<file path="src/rtl/register_file_8x16_pkg.sv">
//------------------------------------------------------------------------------
// register_file_8x16_pkg : shared widths, counts and address type
// Revision: 1.0
//------------------------------------------------------------------------------
`default_nettype none

package register_file_8x16_pkg;

    localparam int REG_ADDR_W         = 3;
    localparam int REG_COUNT          = 8;
    localparam int REG_WIDTH_DEFAULT  = 16;
    localparam logic [REG_ADDR_W-1:0] REG_ZERO = 3'd0;

    typedef logic [REG_ADDR_W-1:0] reg_addr_t;

endpackage

`default_nettype wire

</file>
<file path="src/rtl/register_file_8x16_if.sv">
//------------------------------------------------------------------------------
// register_file_8x16_if : write port and both read ports of the register file
// Revision: 1.0
//------------------------------------------------------------------------------
`default_nettype none

interface register_file_8x16_if
    import register_file_8x16_pkg::*;
#(
    parameter int WIDTH = REG_WIDTH_DEFAULT
);
    logic             WriteEnable;
    reg_addr_t        WriteAddr;
    logic [WIDTH-1:0] WriteData;
    logic             ReadEnableA;
    reg_addr_t        ReadAddrA;
    logic [WIDTH-1:0] ReadDataA;
    logic             ReadEnableB;
    reg_addr_t        ReadAddrB;
    logic [WIDTH-1:0] ReadDataB;

    modport master (
        output WriteEnable, WriteAddr, WriteData,
        output ReadEnableA, ReadAddrA, ReadEnableB, ReadAddrB,
        input  ReadDataA, ReadDataB
    );

    modport slave (
        input  WriteEnable, WriteAddr, WriteData,
        input  ReadEnableA, ReadAddrA, ReadEnableB, ReadAddrB,
        output ReadDataA, ReadDataB
    );
endinterface

`default_nettype wire

</file>
<file path="src/rtl/register_file_8x16_read_port_mux16.sv">
//------------------------------------------------------------------------------
// read_port_mux16 : WIDTH-wide 8:1 read selector built from per-bit mux cells
// Revision: 1.0
//------------------------------------------------------------------------------
`default_nettype none

module eight_to_one_mux (
    input  wire logic [7:0] I_i,
    input  wire logic       S2_i,
    input  wire logic       S1_i,
    input  wire logic       S0_i,
    input  wire logic       Enable_i,
    output logic            Y_o
);
    assign Y_o = Enable_i & I_i[{S2_i, S1_i, S0_i}];
endmodule

module read_port_mux16
    import register_file_8x16_pkg::*;
#(
    parameter int WIDTH = REG_WIDTH_DEFAULT
)(
    input  wire logic [REG_COUNT-1:1][WIDTH-1:0] regs_i,
    input  wire reg_addr_t                      addr_i,
    input  wire logic                           enable_i,
    output logic [WIDTH-1:0]                    data_o
);
    for (genvar b = 0; b < WIDTH; b++) begin : g_bit
        logic [7:0] w_bit_in;

        // Slot 0 is R0, which is never stored and always selects zero.
        assign w_bit_in[0] = 1'b0;
        for (genvar r = 1; r < REG_COUNT; r++) begin : g_reg
            assign w_bit_in[r] = regs_i[r][b];
        end

        eight_to_one_mux u_mux (
            .I_i      (w_bit_in),
            .S2_i     (addr_i[2]),
            .S1_i     (addr_i[1]),
            .S0_i     (addr_i[0]),
            .Enable_i (enable_i),
            .Y_o      (data_o[b])
        );
    end
endmodule

`default_nettype wire

</file>
<file path="src/rtl/register_file_8x16.sv">
//------------------------------------------------------------------------------
// register_file_8x16 : 8x16 register file, R0 hardwired to zero, 1W/2R, optional bypass
// Revision: 1.0
//------------------------------------------------------------------------------
`default_nettype none

module register_file_8x16
    import register_file_8x16_pkg::*;
#(
    parameter int WIDTH  = REG_WIDTH_DEFAULT,
    parameter bit BYPASS = 1'b1
)(
    input  wire logic           Clk,
    input  wire logic           Reset,
    register_file_8x16_if.slave bus
);
    logic [REG_COUNT-1:1][WIDTH-1:0] regs_q;
    logic [REG_COUNT-1:1][WIDTH-1:0] regs_d;
    logic [WIDTH-1:0]                w_mux_a;
    logic [WIDTH-1:0]                w_mux_b;
    logic                            w_en_a;
    logic                            w_en_b;

    always_comb begin
        regs_d = regs_q;
        for (int i = 1; i < REG_COUNT; i++) begin
            if (bus.WriteEnable && (bus.WriteAddr == reg_addr_t'(i))) begin
                regs_d[i] = bus.WriteData;
            end
        end
    end

    always_ff @(posedge Clk or posedge Reset) begin
        if (Reset) begin
            regs_q <= '0;
        end else begin
            regs_q <= regs_d;
        end
    end

    // Reads are forced to zero for the whole reset interval, bypass included.
    assign w_en_a = bus.ReadEnableA & ~Reset;
    assign w_en_b = bus.ReadEnableB & ~Reset;

    read_port_mux16 #(.WIDTH(WIDTH)) u_port_a (
        .regs_i   (regs_q),
        .addr_i   (bus.ReadAddrA),
        .enable_i (w_en_a),
        .data_o   (w_mux_a)
    );

    read_port_mux16 #(.WIDTH(WIDTH)) u_port_b (
        .regs_i   (regs_q),
        .addr_i   (bus.ReadAddrB),
        .enable_i (w_en_b),
        .data_o   (w_mux_b)
    );

    if (BYPASS) begin : g_bypass
        logic w_hit_a;
        logic w_hit_b;

        assign w_hit_a = w_en_a && bus.WriteEnable && (bus.ReadAddrA == bus.WriteAddr)
                         && (bus.ReadAddrA != REG_ZERO);
        assign w_hit_b = w_en_b && bus.WriteEnable && (bus.ReadAddrB == bus.WriteAddr)
                         && (bus.ReadAddrB != REG_ZERO);

        assign bus.ReadDataA = w_hit_a ? bus.WriteData : w_mux_a;
        assign bus.ReadDataB = w_hit_b ? bus.WriteData : w_mux_b;
    end else begin : g_no_bypass
        assign bus.ReadDataA = w_mux_a;
        assign bus.ReadDataB = w_mux_b;
    end
endmodule

`default_nettype wire

</file>
<file path="src/flat_wrapper.sv">
// flat-port wrapper written by rule: the top's interface ports become plain ports
module register_file_8x16_flat import register_file_8x16_pkg::*;
#(
    parameter int WIDTH  = REG_WIDTH_DEFAULT,
    parameter bit BYPASS = 1'b1
)
  (Clk, Reset, bus_WriteEnable, bus_WriteAddr, bus_WriteData, bus_ReadEnableA, bus_ReadAddrA, bus_ReadEnableB, bus_ReadAddrB, bus_ReadDataA, bus_ReadDataB);
  register_file_8x16_if #(.WIDTH(WIDTH)) bus_i ();
  input  wire logic Clk;
  input  wire logic Reset;
  input wire logic [$bits(bus_i.WriteEnable)-1:0] bus_WriteEnable;
  input wire logic [$bits(bus_i.WriteAddr)-1:0] bus_WriteAddr;
  input wire logic [$bits(bus_i.WriteData)-1:0] bus_WriteData;
  input wire logic [$bits(bus_i.ReadEnableA)-1:0] bus_ReadEnableA;
  input wire logic [$bits(bus_i.ReadAddrA)-1:0] bus_ReadAddrA;
  input wire logic [$bits(bus_i.ReadEnableB)-1:0] bus_ReadEnableB;
  input wire logic [$bits(bus_i.ReadAddrB)-1:0] bus_ReadAddrB;
  output wire logic [$bits(bus_i.ReadDataA)-1:0] bus_ReadDataA;
  output wire logic [$bits(bus_i.ReadDataB)-1:0] bus_ReadDataB;
  assign bus_i.WriteEnable = bus_WriteEnable;
  assign bus_i.WriteAddr = bus_WriteAddr;
  assign bus_i.WriteData = bus_WriteData;
  assign bus_i.ReadEnableA = bus_ReadEnableA;
  assign bus_i.ReadAddrA = bus_ReadAddrA;
  assign bus_i.ReadEnableB = bus_ReadEnableB;
  assign bus_i.ReadAddrB = bus_ReadAddrB;
  assign bus_ReadDataA = bus_i.ReadDataA;
  assign bus_ReadDataB = bus_i.ReadDataB;
  register_file_8x16 #(.WIDTH(WIDTH), .BYPASS(BYPASS)) u_core (.Clk(Clk), .Reset(Reset), .bus(bus_i));
endmodule
</file>
<file path="config.mk">
export PLATFORM = ihp-sg13g2
export DESIGN_NAME = register_file_8x16_flat
export DESIGN_NICKNAME = d
export VERILOG_FILES = /design/src/rtl/register_file_8x16_pkg.sv /design/src/rtl/register_file_8x16_if.sv /design/src/rtl/register_file_8x16_read_port_mux16.sv /design/src/rtl/register_file_8x16.sv /design/src/flat_wrapper.sv
export SDC_FILE = /design/constraint.sdc
export NUM_CORES = 1
export LEC_CHECK = 0
export BUFFER_PORTS_ARGS = -buffer_cell sg13g2_buf_1
export CORE_UTILIZATION = 45
export DETAILED_ROUTE_END_ITERATION = 8
export PLACE_DENSITY = 0.72
export SLEW_MARGIN = 20
export SYNTH_ARGS = -nofsm -noshare
export SYNTH_HDL_FRONTEND = slang
export SYNTH_HIERARCHICAL = 1
export SYNTH_SLANG_ARGS = --single-unit
</file>
<file path="constraint.sdc">
create_clock -name Clk -period 3.4 [get_ports Clk]
set_clock_uncertainty 0.1 [all_clocks]
set_input_delay 1.02 -clock Clk [delete_from_list [all_inputs] [get_ports Clk]]
set_output_delay 1.02 -clock Clk [all_outputs]
set_load 0.1 [all_outputs]
</file>
; After elaboration in Yosys (flattened, before gate mapping)
; Cells that the tools add are included.
[totals]
reg_bits = 112
inputBits = 30
word_cells = 134
[op_classes]
magnitude_cmp = 2
n_eq_ne = 9
mux = 66
bitwise_logic = 35
n_reduce_logical = 15
[op_table]
columns = operator, n
row1 = binary-select mux 1 bit (select 3 bit), 32
row2 = bitwise AND 1 bit, 34
row3 = two-way mux 1 bit, 32
row4 = two-way mux 16 bit, 2
row5 = logical AND 1 bit, 13
row6 = "== test 3 bit, second input constant", 4
row7 = "less-than comparator 3 x 4 -> 1 bit, second input constant", 2
row8 = "== test 3 x 2 -> 1 bit, second input constant", 2
row9 = == test 3 bit, 2
row10 = nonzero test 3 bit, 2
row11 = "== test 3 x 1 -> 1 bit, second input constant", 1
row12 = NOT 1 bit, 1

; Depth between registers and ports, before layout
; Gate-level depths: netlist of the first run.
[depth]
ltp_word = 6
ltp_mapped = 7

; Hierarchy
; Netlist of the first run, hierarchy kept.
[by_module_without_submodules]
columns = mod, n_inst, cells_each, area_per_inst_um2
row1 = register_file_8x16, 1, 302, 8736.3
row2 = eight_to_one_mux, 32, 9, 123.4
row3 = read_port_mux16, 2, 1, 7.3

; Worst setup path before layout of the first run
; No wires, ideal clock.
[synth_path]
kind = input -> output
startpoint = in bus_ReadEnableB
endpoint = out bus_ReadDataB[0]
arrival_time_ns = 2.303
required_ns = 2.280
path_slack_ns = -0.023
cell_stages = 6
n_path_buf = 2
path_cell_list = nor2b_1 nand4_1 a21o_1 buf_8 buf_16 mux2_1
[synth_via]
elab_chain_len = 5
word_cells_on_any_way = 6
classes_between = 1 x mux / 2 x bitwise / 3 x reduce/logical
[synth_lines]
columns = item, line
row1 = "start, declared", flat_wrapper.sv:16  ; input wire logic [$bits(bus_i.ReadEnableB)-1:0] bus_ReadEnableB;
row2 = bitwise AND 1 bit (*), register_file_8x16.sv:43  ; assign w_en_b = bus.ReadEnableB & ~Reset;
row3 = logical AND 1 bit (2 in a row), register_file_8x16.sv:65  ; assign w_hit_b = w_en_b && bus.WriteEnable && (bus.ReadAddrB == bus.WriteAddr)
row4 = logical AND 1 bit, register_file_8x16.sv:66  ; && (bus.ReadAddrB != REG_ZERO);
row5 = two-way mux 16 bit (*), register_file_8x16.sv:69  ; assign bus.ReadDataB = w_hit_b ? bus.WriteData : w_mux_b;
row6 = "end, declared", flat_wrapper.sv:19  ; output wire logic [$bits(bus_i.ReadDataB)-1:0] bus_ReadDataB;
; Mark *: on every way between the ends. The rest lies on a longest branch, timed or not.

; Worst setup path in the final report of the first run
[layout_path]
startpoint = in bus_ReadAddrA[1]
endpoint = out bus_ReadDataA[5]
[layout_via]
elab_chain_len = 4
word_cells_on_any_way = 8
classes_between = 1 x eq/ne / 3 x mux / 1 x bitwise / 3 x reduce/logical
[layout_lines]
columns = item, line
row1 = "start, declared", flat_wrapper.sv:15  ; input wire logic [$bits(bus_i.ReadAddrA)-1:0] bus_ReadAddrA;
row2 = binary-select mux 1 bit (select 3 bit), register_file_8x16_read_port_mux16.sv:15  ; assign Y_o = Enable_i & I_i[{S2_i, S1_i, S0_i}];
row3 = two-way mux 1 bit (not written as such), register_file_8x16_read_port_mux16.sv:15
row4 = bitwise AND 1 bit, register_file_8x16_read_port_mux16.sv:15
row5 = net u_core.w_mux_a[5], register_file_8x16.sv:19  ; logic [WIDTH-1:0] w_mux_a;
row6 = two-way mux 16 bit, register_file_8x16.sv:68  ; assign bus.ReadDataA = w_hit_a ? bus.WriteData : w_mux_a;
row7 = "end, declared", flat_wrapper.sv:18  ; output wire logic [$bits(bus_i.ReadDataA)-1:0] bus_ReadDataA;
; The timed path passes the listed nets, and every way through them passes these cells. The select of a mux whose other input is x is not followed.

==> results.txt, run 1 <==
Switching pwr = 0.8721 mW
Yosys top cell area share = 0.4321
Placed insts = 796
Unique masters post-synth = 27
Dpl hpwl = 21070 um
Filler Cells Inserted = 1393
CP Cell Sequence = buf_1 -> buf_8 -> buf_2 -> mux4_1 -> inv_1 -> a221oi_1 -> mux2_1 -> buf_8
Slew HR = 0.7696
Final nets = 845
Peak-usage layer in the global routing report = Metal2
Sequential-to-total area share from yosys stat = 0.4321
GP Congestion = 0.4827
Switch share = 0.2101
Die Area = 41200 um2
Sequential cell area = 5487 um2
Sequential share of power = 0.551
GRT Metal4 Usage = 0.002814
Hold Crit Class = reg -> reg
Tot GR Track Use = 0.09044
Postcts setup bufs = 0
Root Buffer = buf_8
Violated checks = max-fanout violations
Clock Latency Late Sink = 0.30 ns
Peak supply drop = 2719 uV
Row cnt = 44
Die height = 203.0 um
Num CTS Buffers = 17
CTS tree = done
R2R depth = 1
Ys Warns = 38
CP endpoint kind = output port
Power Density = 268.3 nW/um2
Fraction of layout cells with a size suffix above 1 = 0.1550
Initial antenna violation count = 0
Biggest regs = u_core/regs_q: 112 flops
Combinational power share = 0.189
Synthesized flop and latch total = 112
Drt total wl = 27660 um
Largest delay share family, worst path = buffers and inverters
Metal3 Track Usage GR = 0.1279
RSZ-0062 raised after global routing = false
Mapped cell area = 12700 um2
Most numerous cell in the Yosys netlist = mux2_1
Hold Crit Endpoint = u_core/regs_q[37]
CTS Sinks = 112
Area grow syn2layout = 21.82%
Multi-input logic area = 6677 um2
CP peak stage delay = 0.20 ns
Clock power share = 0.260
Largest area contributor in the netlist = dfrbpq_1
Setup total negative slack = 0 ns
Tapcell count = 0
Ant diodes = 0
Gates resized, CTS repair = 0
Worst Setup Start Kind = input pin
Core Footprint = 27860 um2
Via Count = 5638
Avg Inst Size Synth = 21.45 um2
Most used flip-flop cell after synthesis = dfrbpq_1
Initial DRC count = 378
Die X-Extent = 203.0 um
Run status = finished with violations
Post-layout min period = 3.322 ns
DRC Markers = 0
Number of antenna-violating nets in the routed design = 0
Worst Path Arrival = 2.20 ns
Most used cell, CP = buf_8
Hold_sp = u_core/regs_q[37]
Area contributors post-synth = dfrbpq_1 (43%), mux2_1 (20%), mux4_1 (9.6%)
Vias/cell = 6.935
Non-Filler Instances = 813
Type of the worst setup path = in -> out
Period utilisation layout = 0.9771
H-tree levels = 4
Max-fanout violation count = 1
RR Endpoint = u_core/regs_q[1]
Max-slew violation count = 0
Largest fanout on the critical path = 8
First-pass detailed-route iteration total = 5
Io pins = 62
Worst-Margin Slew = 0.5777 ns
Leak = 912.4 nW
Initial core utilization = 0.4558
MaxCap Viol Count = 0
Final Hold Viols = 0
Synth cell count leaders = mux2_1 (138), dfrbpq_1 (112), o21ai_1 (66), mux2_2 (38)
First-pass GRT wire length = 42230 um
Clock transition at path regs = 0.03 ns
Hold_buf cts = 0
Number of global-route vias before repair = 5563
Reg2reg start = u_core/regs_q[1]
# setup viols final = 0
Worst Path Required = 2.28 ns
Critical-path top delay cell = mux4_1
Largest register FFs = 112
Routed WL per cell = 34.03 um
Worst reg2reg setup slack = 2.84 ns
Port bufs = 61
Mapped Cells = 592
Max Fclk = 301.0 MHz
GR Overflow Total = 0
Largest net degree at the start of global routing = 17
Worst Path Buf+Inv = 5
Internal = 3.278 mW
Cells on Worst Hold Path = 1
Top reg by flops = u_core/regs_q
Max Buffers Root-to-Sink = 2
Metal2 Resource Use GR = 0.2451
## power groups by stage
stage | registers [mW] | logic [mW] | clock network, mW
2_1_floorplan | 2.25 | 0.550 | 0
3_3_place_gp | 2.28 | 0.756 | 0
3_5_place_dp | 2.30 | 0.777 | 0
4_1_cts | 2.28 | 0.785 | 1.08
5_1_grt | 2.31 | 0.839 | 1.13
6_report | 2.29 | 0.786 | 1.08
## routing by layer
metal | routed length [um] | part of all wire
Metal5 | 21 | 0.00076
Metal4 | 1429 | 0.052
Metal3 | 11100 | 0.40
Metal2 | 15110 | 0.55
## through the flow
stage / cell area [um2] / hold WS, ns / worst slack (ns) / power, mW / utilization
6_report: 15470 / 0.2292 / 0.07781 / 4.151 / 0.5552
5_1_grt: 15470 / 0.2381 / 0.03230 / 4.279 / 0.5552
4_1_cts: 15470 / 0.2299 / 0.07375 / 4.154 / 0.5552
3_5_place_dp: 14720 / 0.2185 / 0.07605 / 3.075 / 0.5283
3_3_place_gp: 14720 / 0.2157 / 0.06669 / 3.035 / 0.5283
2_1_floorplan: 12920 / 0.2047 / 0.1502 / 2.799 / -
## logic make-up (layout without fill, tap and decap cells)
logic type	Yosys count	in the layout	share of synthesized area
compound gates	99	99	0.08473
xor+xnor	4	4	0.004572
buf+inv	53	244	0.04158
flops	112	112	0.4321
mux	208	208	0.3529
other cells	2	32	0.001143
simple gates	114	114	0.08301
## cell usage in the layout, fill, tap and decap left out
master and count:
nand2_1 2, dfrbpq_1 112, nor2_1 2, mux2_1 138, nor2b_2 2, nand2b_1 33
a221oi_1 32, and3_1 1, buf_8 41, mux4_1 32, nand3_1 2, buf_1 125
nand4_1 2, buf_16 16, buf_2 20, or2_1 32, a21o_1 1, inv_1 35
nor3_2 2, and2_1 1, o21ai_1 66, mux2_2 38, nor3_1 1, tielo 32
nor2b_1 33, xnor2_1 4, buf_4 7, and4_1 1
## cell type report
type                    instances  area share
tie cells                      32     0.01501
clock buffers                  17     0.04844
inverters                      35     0.01232
multi-input cells             425      0.4316
repair buffers                192      0.1379
flip-flops and latches        112      0.3547
## how the worst max path moves through the flow
stage / start / to / slack (ns) / cells after the start
after floorplan: Reset / u_core/regs_q[0] / 0.15 / 1
after global placement: bus_ReadAddrA[1] / bus_ReadDataA[8] / 0.07 / 8
after detailed placement: bus_ReadAddrA[1] / bus_ReadDataA[5] / 0.08 / 8
after CTS: bus_ReadAddrA[1] / bus_ReadDataA[5] / 0.07 / 8
after global routing: bus_ReadAddrB[1] / bus_ReadDataB[9] / 0.03 / 8
final: bus_ReadAddrA[1] / bus_ReadDataA[5] / 0.08 / 8
(Power assumes the default switching activity.)
==> run 2, diff against run 1 <==
--- a/config.mk
+++ b/config.mk
@@ -5,10 +5,12 @@
 export SDC_FILE = /design/constraint.sdc
 export NUM_CORES = 1
 export LEC_CHECK = 0
+export ABC_AREA = 1
 export BUFFER_PORTS_ARGS = -buffer_cell sg13g2_buf_1
+export CAP_MARGIN = 30
 export CORE_UTILIZATION = 45
 export DETAILED_ROUTE_END_ITERATION = 8
-export PLACE_DENSITY = 0.72
+export PLACE_DENSITY = 0.71
 export SLEW_MARGIN = 20
 export SYNTH_ARGS = -nofsm -noshare
 export SYNTH_HDL_FRONTEND = slang
==> run 2 against run 1 <==
The run still ends with max-fanout violations unresolved. Sequential power is essentially flat. Clock power hardly changed. First-iteration DRC count up 19%. Non-clock buffer count grew 9. Via count grew 50%. Utilization is 1.2 points lower. Routed wire length rose by 27%. Flip-flop and latch count did not move. Worst hold slack worse by 0.027 ns. Cell area is 22% higher. Combinational power up 17%. Register-to-register slack lost 0.18 ns. Largest power group unchanged. Highest routed layer unchanged.
==> results.txt, run 2 <==
Run status = finished with violations
Violated checks = max-fanout violations
Mapped cell area = 15780 um2 (+24%)
Number of global-route vias before repair = 8267 (+49%)
CP peak stage delay = 0.20 ns (about the same)
# setup viols final = 0 (unchanged)
Port bufs = 61 (unchanged)
Worst Path Arrival = 2.16 ns (-0.04 ns)
Post-layout min period = 3.276 ns (-0.04610 ns)
CP endpoint kind = output port
Via Count = 8433 (+50%)
Largest net degree at the start of global routing = 17 (unchanged)
Place WS = 0.06866 ns (-0.007388 ns)
Die height = 222.2 um (+9.5%)
Switch share = 0.2421 (+0.03197)
Row cnt = 49 (+11%)
Period utilisation layout = 0.9636 (-0.01356)
Metal3 routed WL = 14810 um (+33%)
Metal2 Routed Length = 18840 um (+25%)
Initial core utilization = 0.4562 (about the same)
Sequential-to-total area share from yosys stat = 0.3478 (-0.08428)
Root Buffer = buf_8
Peak supply drop = 11240 uV (+310%)
DRC Markers = 0 (unchanged)
Worst setup margin = 0.1239 ns (+0.04610 ns)
Most numerous cell in the Yosys netlist = nand2_1
Critical-path top delay cell = nand2_2
Max Fclk = 305.2 MHz (+1.4%)
Most used flip-flop cell after synthesis = dfrbpq_1
Tapcell count = 0 (unchanged)
Sequential share of power = 0.531 (-0.020)
First-pass detailed-route iteration total = 5 (unchanged)
Largest fanout on the critical path = 8 (unchanged)
H-tree levels = 4 (unchanged)
Initial antenna violation count = 0 (unchanged)
Final Hold Viols = 0 (unchanged)
Fin area = 18800 um2 (+22%)
Core Footprint = 34580 um2 (+24%)
Slew HR = 0.8766 (+0.1070)
Clock Latency Late Sink = 0.30 ns (about the same)
Ys Warns = 38 (unchanged)
Tot GR Track Use = 0.09615 (+0.005711)
GR Overflow Total = 0 (unchanged)
Max-slew violation count = 0 (unchanged)
Drt total wl = 35050 um (+27%)
Fraction of layout cells with a size suffix above 1 = 0.2260 (+0.07098)
Die Area = 49390 um2 (+20%)
CTS tree = done
MaxCap Viol Count = 0 (unchanged)
Unique masters post-synth = 22 (-19%)
Mapped Cells = 1270 (+110%)
Hold_buf cts = 0 (unchanged)
RSZ-0062 raised after global routing = false
Power Density = 227.1 nW/um2 (-15%)
Routed WL per cell = 23.57 um (-31%)
Largest delay share family, worst path = simple AND/OR/NAND/NOR gates
Max-fanout violation count = 1 (unchanged)
Hold Crit Class = reg -> reg
Worst-Margin Slew = 0.3095 ns (-0.2682 ns)
Clock transition at path regs = 0.03 ns (about the same)
Worst Path Buf+Inv = 4 (-1)
Initial DRC count = 449 (+19%)
CP Cell Sequence = buf_1 -> buf_8 -> o21ai_1 -> nand2_2 -> nand3_1 -> buf_2 -> nand2_1 -> nand2_2 -> buf_8
First-pass GRT wire length = 54810 um (+30%)
Internal = 3.235 mW (-1.3%)
Largest register FFs = 112 (unchanged)
Area grow syn2layout = 19.17%
Biggest regs = u_core/regs_q: 112 flops
Vias/cell = 5.671 (-18%)
Num CTS Buffers = 17 (unchanged)
Most frequent cells in the layout = nand2_1 (289), nand3_1 (194), inv_1 (151)
Worst Setup Start Kind = input pin
Metal4 wire length = 1388 um (-2.9%)
Avg Inst Size Synth = 12.42 um2 (-42%)
GP Congestion = 0.4850 (+0.48%)
Postcts setup bufs = 0 (unchanged)
Setup total negative slack = 0 ns (unchanged)
Dpl hpwl = 27510 um (+31%)
Type of the worst setup path = in -> out
Synth cell count leaders = nand2_1 (308), nand3_1 (194), inv_1 (152), dfrbpq_1 (112), o21ai_1 (97)
Number of antenna-violating nets in the routed design = 0 (unchanged)
Area contributors post-synth = dfrbpq_1 (35%), nand2_1 (14%), nand3_1 (11%)
Die X-Extent = 222.2 um (+9.5%)
Combinational power share = 0.216 (+0.027)
Commonest non-fill, non-tap cell in the layout = nand2_1
Final nets = 1519 (+80%)
Leak = 1113 nW (+22%)
Clock power share = 0.253 (-0.007)
Worst Path Required = 2.28 ns (about the same)
Yosys top cell area share = 0.3478 (-0.08428)
Placed cell area = 18050 um2 (+23%)
Ant diodes = 0 (unchanged)
Synthesized flop and latch total = 112 (unchanged)
Max Buffers Root-to-Sink = 2 (unchanged)
Top reg by flops = u_core/regs_q
Io pins = 62 (unchanged)
Switching pwr = 1.033 mW (+19%)
Largest area contributor in the netlist = dfrbpq_1
CTS Sinks = 112 (unchanged)
[run 2: changes by cell type after synthesis, sizes merged, moves of 3 or more]
| cell | previous run | this run |
|---|---|---|
| mux4 | 32 | 0 |
| nor2b | 35 | 67 |
| mux2 | 176 | 0 |
| nand2 | 2 | 342 |
| a221oi | 32 | 0 |
| nand2b | 33 | 129 |
| or2 | 32 | 0 |
| a21oi | 0 | 16 |
| inv | 35 | 216 |
| nand3 | 2 | 194 |
| buf | 18 | 31 |
| o21ai | 66 | 97 |
| nor2 | 2 | 60 |
| nor3 | 3 | 0 |
[run 2: repair_timing]
action / in CTS / in global routing
gates resized for setup: 0 / 1
endpoints found under the setup margin: 0 / 8
endpoints found under the hold margin: 0 / 0
[run 2: cell families after synthesis]
group	Yosys count	synth area share
simple gates	792	0.4545
other cells	2	0.0009201
buf+inv	247	0.1281
compound gates	113	0.06498
xor+xnor	4	0.003680
flops	112	0.3478
[run 2: path summary, 6_finish.rpt]
path / startpoint / endpoint / slack (ns) / cells after the start
worst max-delay path: bus_ReadAddrB[2] / bus_ReadDataB[5] / 0.12 / 9
worst min-delay path: u_core/regs_q[60] / u_core/regs_q[60] / 0.20 / 2
worst max register to register: u_core/regs_q[19] / u_core/regs_q[19] / 2.66 / 2
worst min register to register: u_core/regs_q[60] / u_core/regs_q[60] / 0.20 / 2
max in group asynchronous: Reset / u_core/regs_q[101] / 1.25 / 6
min in group asynchronous: Reset / u_core/regs_q[62] / 0.88 / 2
[run 2: final cells by class]
type	instances	area, um2
clock buffer	17	749.3
fill	2003	15780
inverter	216	1769
multi-input combinational	909	8323
sequential	112	5487
tie	32	232.2
timing repair buffer	201	2241
[run 2: per-layer routing]
| metal | track usage | up-vias | part of all wire |
|---|---|---|---|
| Metal1 | - | 4421 | - |
| Metal2 | 0.2447 | 3792 | 0.54 |
| Metal3 | 0.1484 | 218 | 0.42 |
| Metal4 | 0.001245 | 2 | 0.040 |
| Metal5 | 0 | - | 0.00034 |
[run 2: power groups by stage]
stage	sequential (mW)	combinational (mW)	clock [mW]
3_3_place_gp	2.28	0.887	0
3_5_place_dp	2.28	0.910	0
4_1_cts	2.27	0.916	1.09
5_1_grt	2.29	1.01	1.14
6_report	2.27	0.920	1.08
2_1_floorplan	2.24	0.657	0
[run 2: stage by stage]
step             util  power, mW  hold slack (ns)  std cells
2_1_floorplan       -      2.893           0.1734       1300
3_3_place_gp   0.5219      3.166           0.1877       1470
3_5_place_dp   0.5219      3.192           0.1906       1470
4_1_cts        0.5436      4.277           0.2011       1487
5_1_grt        0.5436      4.440           0.2186       1487
6_report       0.5436      4.269           0.2019       1487
[run 2: worst min-delay path, stage by stage (launching register included)]
cell and delay, ns:
dfrbpq_1 0.18, nand2_1 0.04, o21ai_1 0.04
==> run 3, diff against run 2 <==
--- a/config.mk
+++ b/config.mk
@@ -6,8 +6,10 @@
 export NUM_CORES = 1
 export LEC_CHECK = 0
 export ABC_AREA = 1
+export ABC_CLOCK_PERIOD_IN_PS = 3400
 export BUFFER_PORTS_ARGS = -buffer_cell sg13g2_buf_1
 export CAP_MARGIN = 30
+export CORE_MARGIN = 18
 export CORE_UTILIZATION = 45
 export DETAILED_ROUTE_END_ITERATION = 8
 export PLACE_DENSITY = 0.71
==> constraint.sdc (replaced) <==
create_clock -name Clk -period 3.4 [get_ports Clk]
set_clock_uncertainty 0.1 [all_clocks]
set_input_delay 0.68 -clock Clk [delete_from_list [all_inputs] [get_ports Clk]]
set_output_delay 0.68 -clock Clk [all_outputs]
set_load 0.1 [all_outputs]
==> run 3 against run 2 <==
The flow still finishes with violations (max-fanout violations). Register-to-register slack better by 0.02 ns. Critical path depth is 4 higher. Worst hold slack worse by 0.00066 ns. Worst setup slack gained 0.46 ns. Final cell count down 0.87%. Routed wire length up 0.98%. Largest cell class unchanged.
==> results.txt, run 3 (synthesis gave the netlist of run 2 again) <==
Run status = finished with violations
Violated checks = max-fanout violations
Placed cell area = 17630 um2 (-2.4%)
Drt total wl = 35390 um (+0.98%)
Initial antenna violation count = 0 (unchanged)
Tapcell count = 0 (unchanged)
Place WS = 0.5903 ns (+0.5217 ns)
Io pins = 62 (unchanged)
Via Count = 8398 (-0.42%)
Setup total negative slack = 0 ns (unchanged)
Row cnt = 49 (unchanged)
Number of global-route vias before repair = 8221 (-0.56%)
Die Area = 49840 um2 (+0.90%)
Die X-Extent = 223.2 um (+0.45%)
Core Footprint = 34580 um2 (unchanged)
Critical-path top delay cell = buf_2
Num CTS Buffers = 17 (unchanged)
First-pass detailed-route iteration total = 5 (unchanged)
Worst setup margin = 0.5832 ns (+0.4593 ns)
Dpl hpwl = 27610 um (+0.35%)
Initial DRC count = 502 (+12%)
Ant diodes = 0 (unchanged)
Biggest regs = u_core/regs_q: 112 flops
GP Congestion = 0.4964 (+2.4%)
RSZ-0062 raised after global routing = false
Largest fanout on the critical path = 8 (unchanged)
Die height = 223.2 um (+0.45%)
Worst Path Required = 2.62 ns (+0.34 ns)
Type of the worst setup path = in -> out
Largest delay share family, worst path = buffers and inverters
Max Buffers Root-to-Sink = 2 (unchanged)
Initial core utilization = 0.4562 (unchanged)
Largest net degree at the start of global routing = 17 (unchanged)
Fin area = 18370 um2 (-2.3%)
Routed WL per cell = 24.01 um (+1.9%)
DRC Markers = 0 (unchanged)
Leak = 1128 nW (+1.3%)
Tot GR Track Use = 0.09522 (-0.0009350)
CTS tree = done
CTS Sinks = 112 (unchanged)
Worst Setup Start Kind = input pin
Worst-Margin Slew = 0.3267 ns (+0.01715 ns)
Worst Path Buf+Inv = 5 (+1)
Max-slew violation count = 0 (unchanged)
Vias/cell = 5.697 (+0.46%)
Root Buffer = buf_8
Slew HR = 0.8697 (-0.006841)
Filler Cells Inserted = 2019 (+0.80%)
Final Hold Viols = 0 (unchanged)
Postcts setup bufs = 0 (unchanged)
CP Cell Sequence = buf_1 -> buf_2 -> buf_2 -> buf_1 -> nor2_2 -> nor2b_2 -> nand2_1 -> nand3_1 -> nand2_1 -> nor2b_1 -> nand2_1 -> nand2_1 -> buf_8
Most frequent cells in the layout = nand2_1 (308), nand3_1 (194), inv_1 (151)
Max Fclk = 355.0 MHz (+16%)
Power Density = 231.5 nW/um2 (+1.9%)
Worst Path Arrival = 2.04 ns (-0.12 ns)
First-pass GRT wire length = 55630 um (+1.5%)
Post-layout min period = 2.817 ns (-0.4593 ns)
H-tree levels = 4 (unchanged)
Clock transition at path regs = 0.03 ns (about the same)
Commonest non-fill, non-tap cell in the layout = nand2_1
GR Overflow Total = 0 (unchanged)
Peak supply drop = 19160 uV (+70%)
Fraction of layout cells with a size suffix above 1 = 0.1954 (-0.03057)
Hold Crit Class = reg -> reg
Final nets = 1506 (-0.86%)
MaxCap Viol Count = 0 (unchanged)
Port bufs = 61 (unchanged)
Largest register FFs = 112 (unchanged)
Fin Hold WS = 0.2012 ns (-0.0006590 ns)
Hold_buf cts = 0 (unchanged)
Max-fanout violation count = 1 (unchanged)
Top reg by flops = u_core/regs_q
Area grow syn2layout = 16.47%
Period utilisation layout = 0.8285 (-0.1351)
Gates resized, CTS repair = 0 (unchanged)
CP endpoint kind = output port
Number of antenna-violating nets in the routed design = 0 (unchanged)
# setup viols final = 0 (unchanged)
Clock Latency Late Sink = 0.30 ns (about the same)
Most used cell, CP = nand2_1
CP peak stage delay = 0.21 ns (about the same)
[run 3: changes by cell type in the layout (fill, tap and decap cells not counted)]
| cell | change |
|---|---|
| nand2_2 | -19 |
| inv_8 | -1 |
| buf_4 | -2 |
| nand2_1 | +19 |
| buf_2 | -14 |
| inv_2 | +1 |
| buf_1 | +16 |
| buf_8 | -13 |
[run 3: per-layer routing]
layer	vias up	wire length [um]	GRT usage
Metal1	4389	-	-
Metal2	3789	18000	0.2352
Metal4	0	1447	0.001221
Metal5	-	0	0
Metal3	220	15940	0.1535
[run 3: worst min-delay path, cell delays in order, from the launching register on]
cell	delay [ns]
dfrbpq_1	0.19
nand2_1	0.04
o21ai_1	0.04
[run 3: area by class of cell]
cell class	count	area, um2	area share
Inverter	216	1758	0.09568
Multi-Input combinational cell	909	8254	0.4492
Sequential cell	112	5487	0.2986
Clock buffer	17	749.3	0.04078
Timing Repair Buffer	188	1894	0.1031
Tie cell	32	232.2	0.01264
[run 3: final timing paths]
kind / from / endpoint / slack (ns) / cells after the start
setup / recovery: bus_ReadAddrB[2] / bus_ReadDataB[6] / 0.58 / 13
hold / removal: u_core/regs_q[8] / u_core/regs_q[8] / 0.20 / 2
setup reg to reg: u_core/regs_q[22] / u_core/regs_q[22] / 2.68 / 2
hold reg to reg: u_core/regs_q[8] / u_core/regs_q[8] / 0.20 / 2
max in group asynchronous: Reset / u_core/regs_q[91] / 1.38 / 7
min in group asynchronous: Reset / u_core/regs_q[98] / 0.53 / 2
[run 3: report_power, final]
group          switching (mW)  internal (mW)
clock network           0.380          0.705
registers               0.179           2.09
logic                   0.476          0.421
total                    1.04           3.22
[run 3: metrics by stage]
step | utilization | power, mW | cells
global placement | 0.5096 | 3.146 | 1457
detailed placement | 0.5096 | 3.172 | 1457
finish | 0.5313 | 4.253 | 1474
floorplan | - | 2.892 | 1300
global route | 0.5313 | 4.424 | 1474
CTS | 0.5313 | 4.260 | 1474
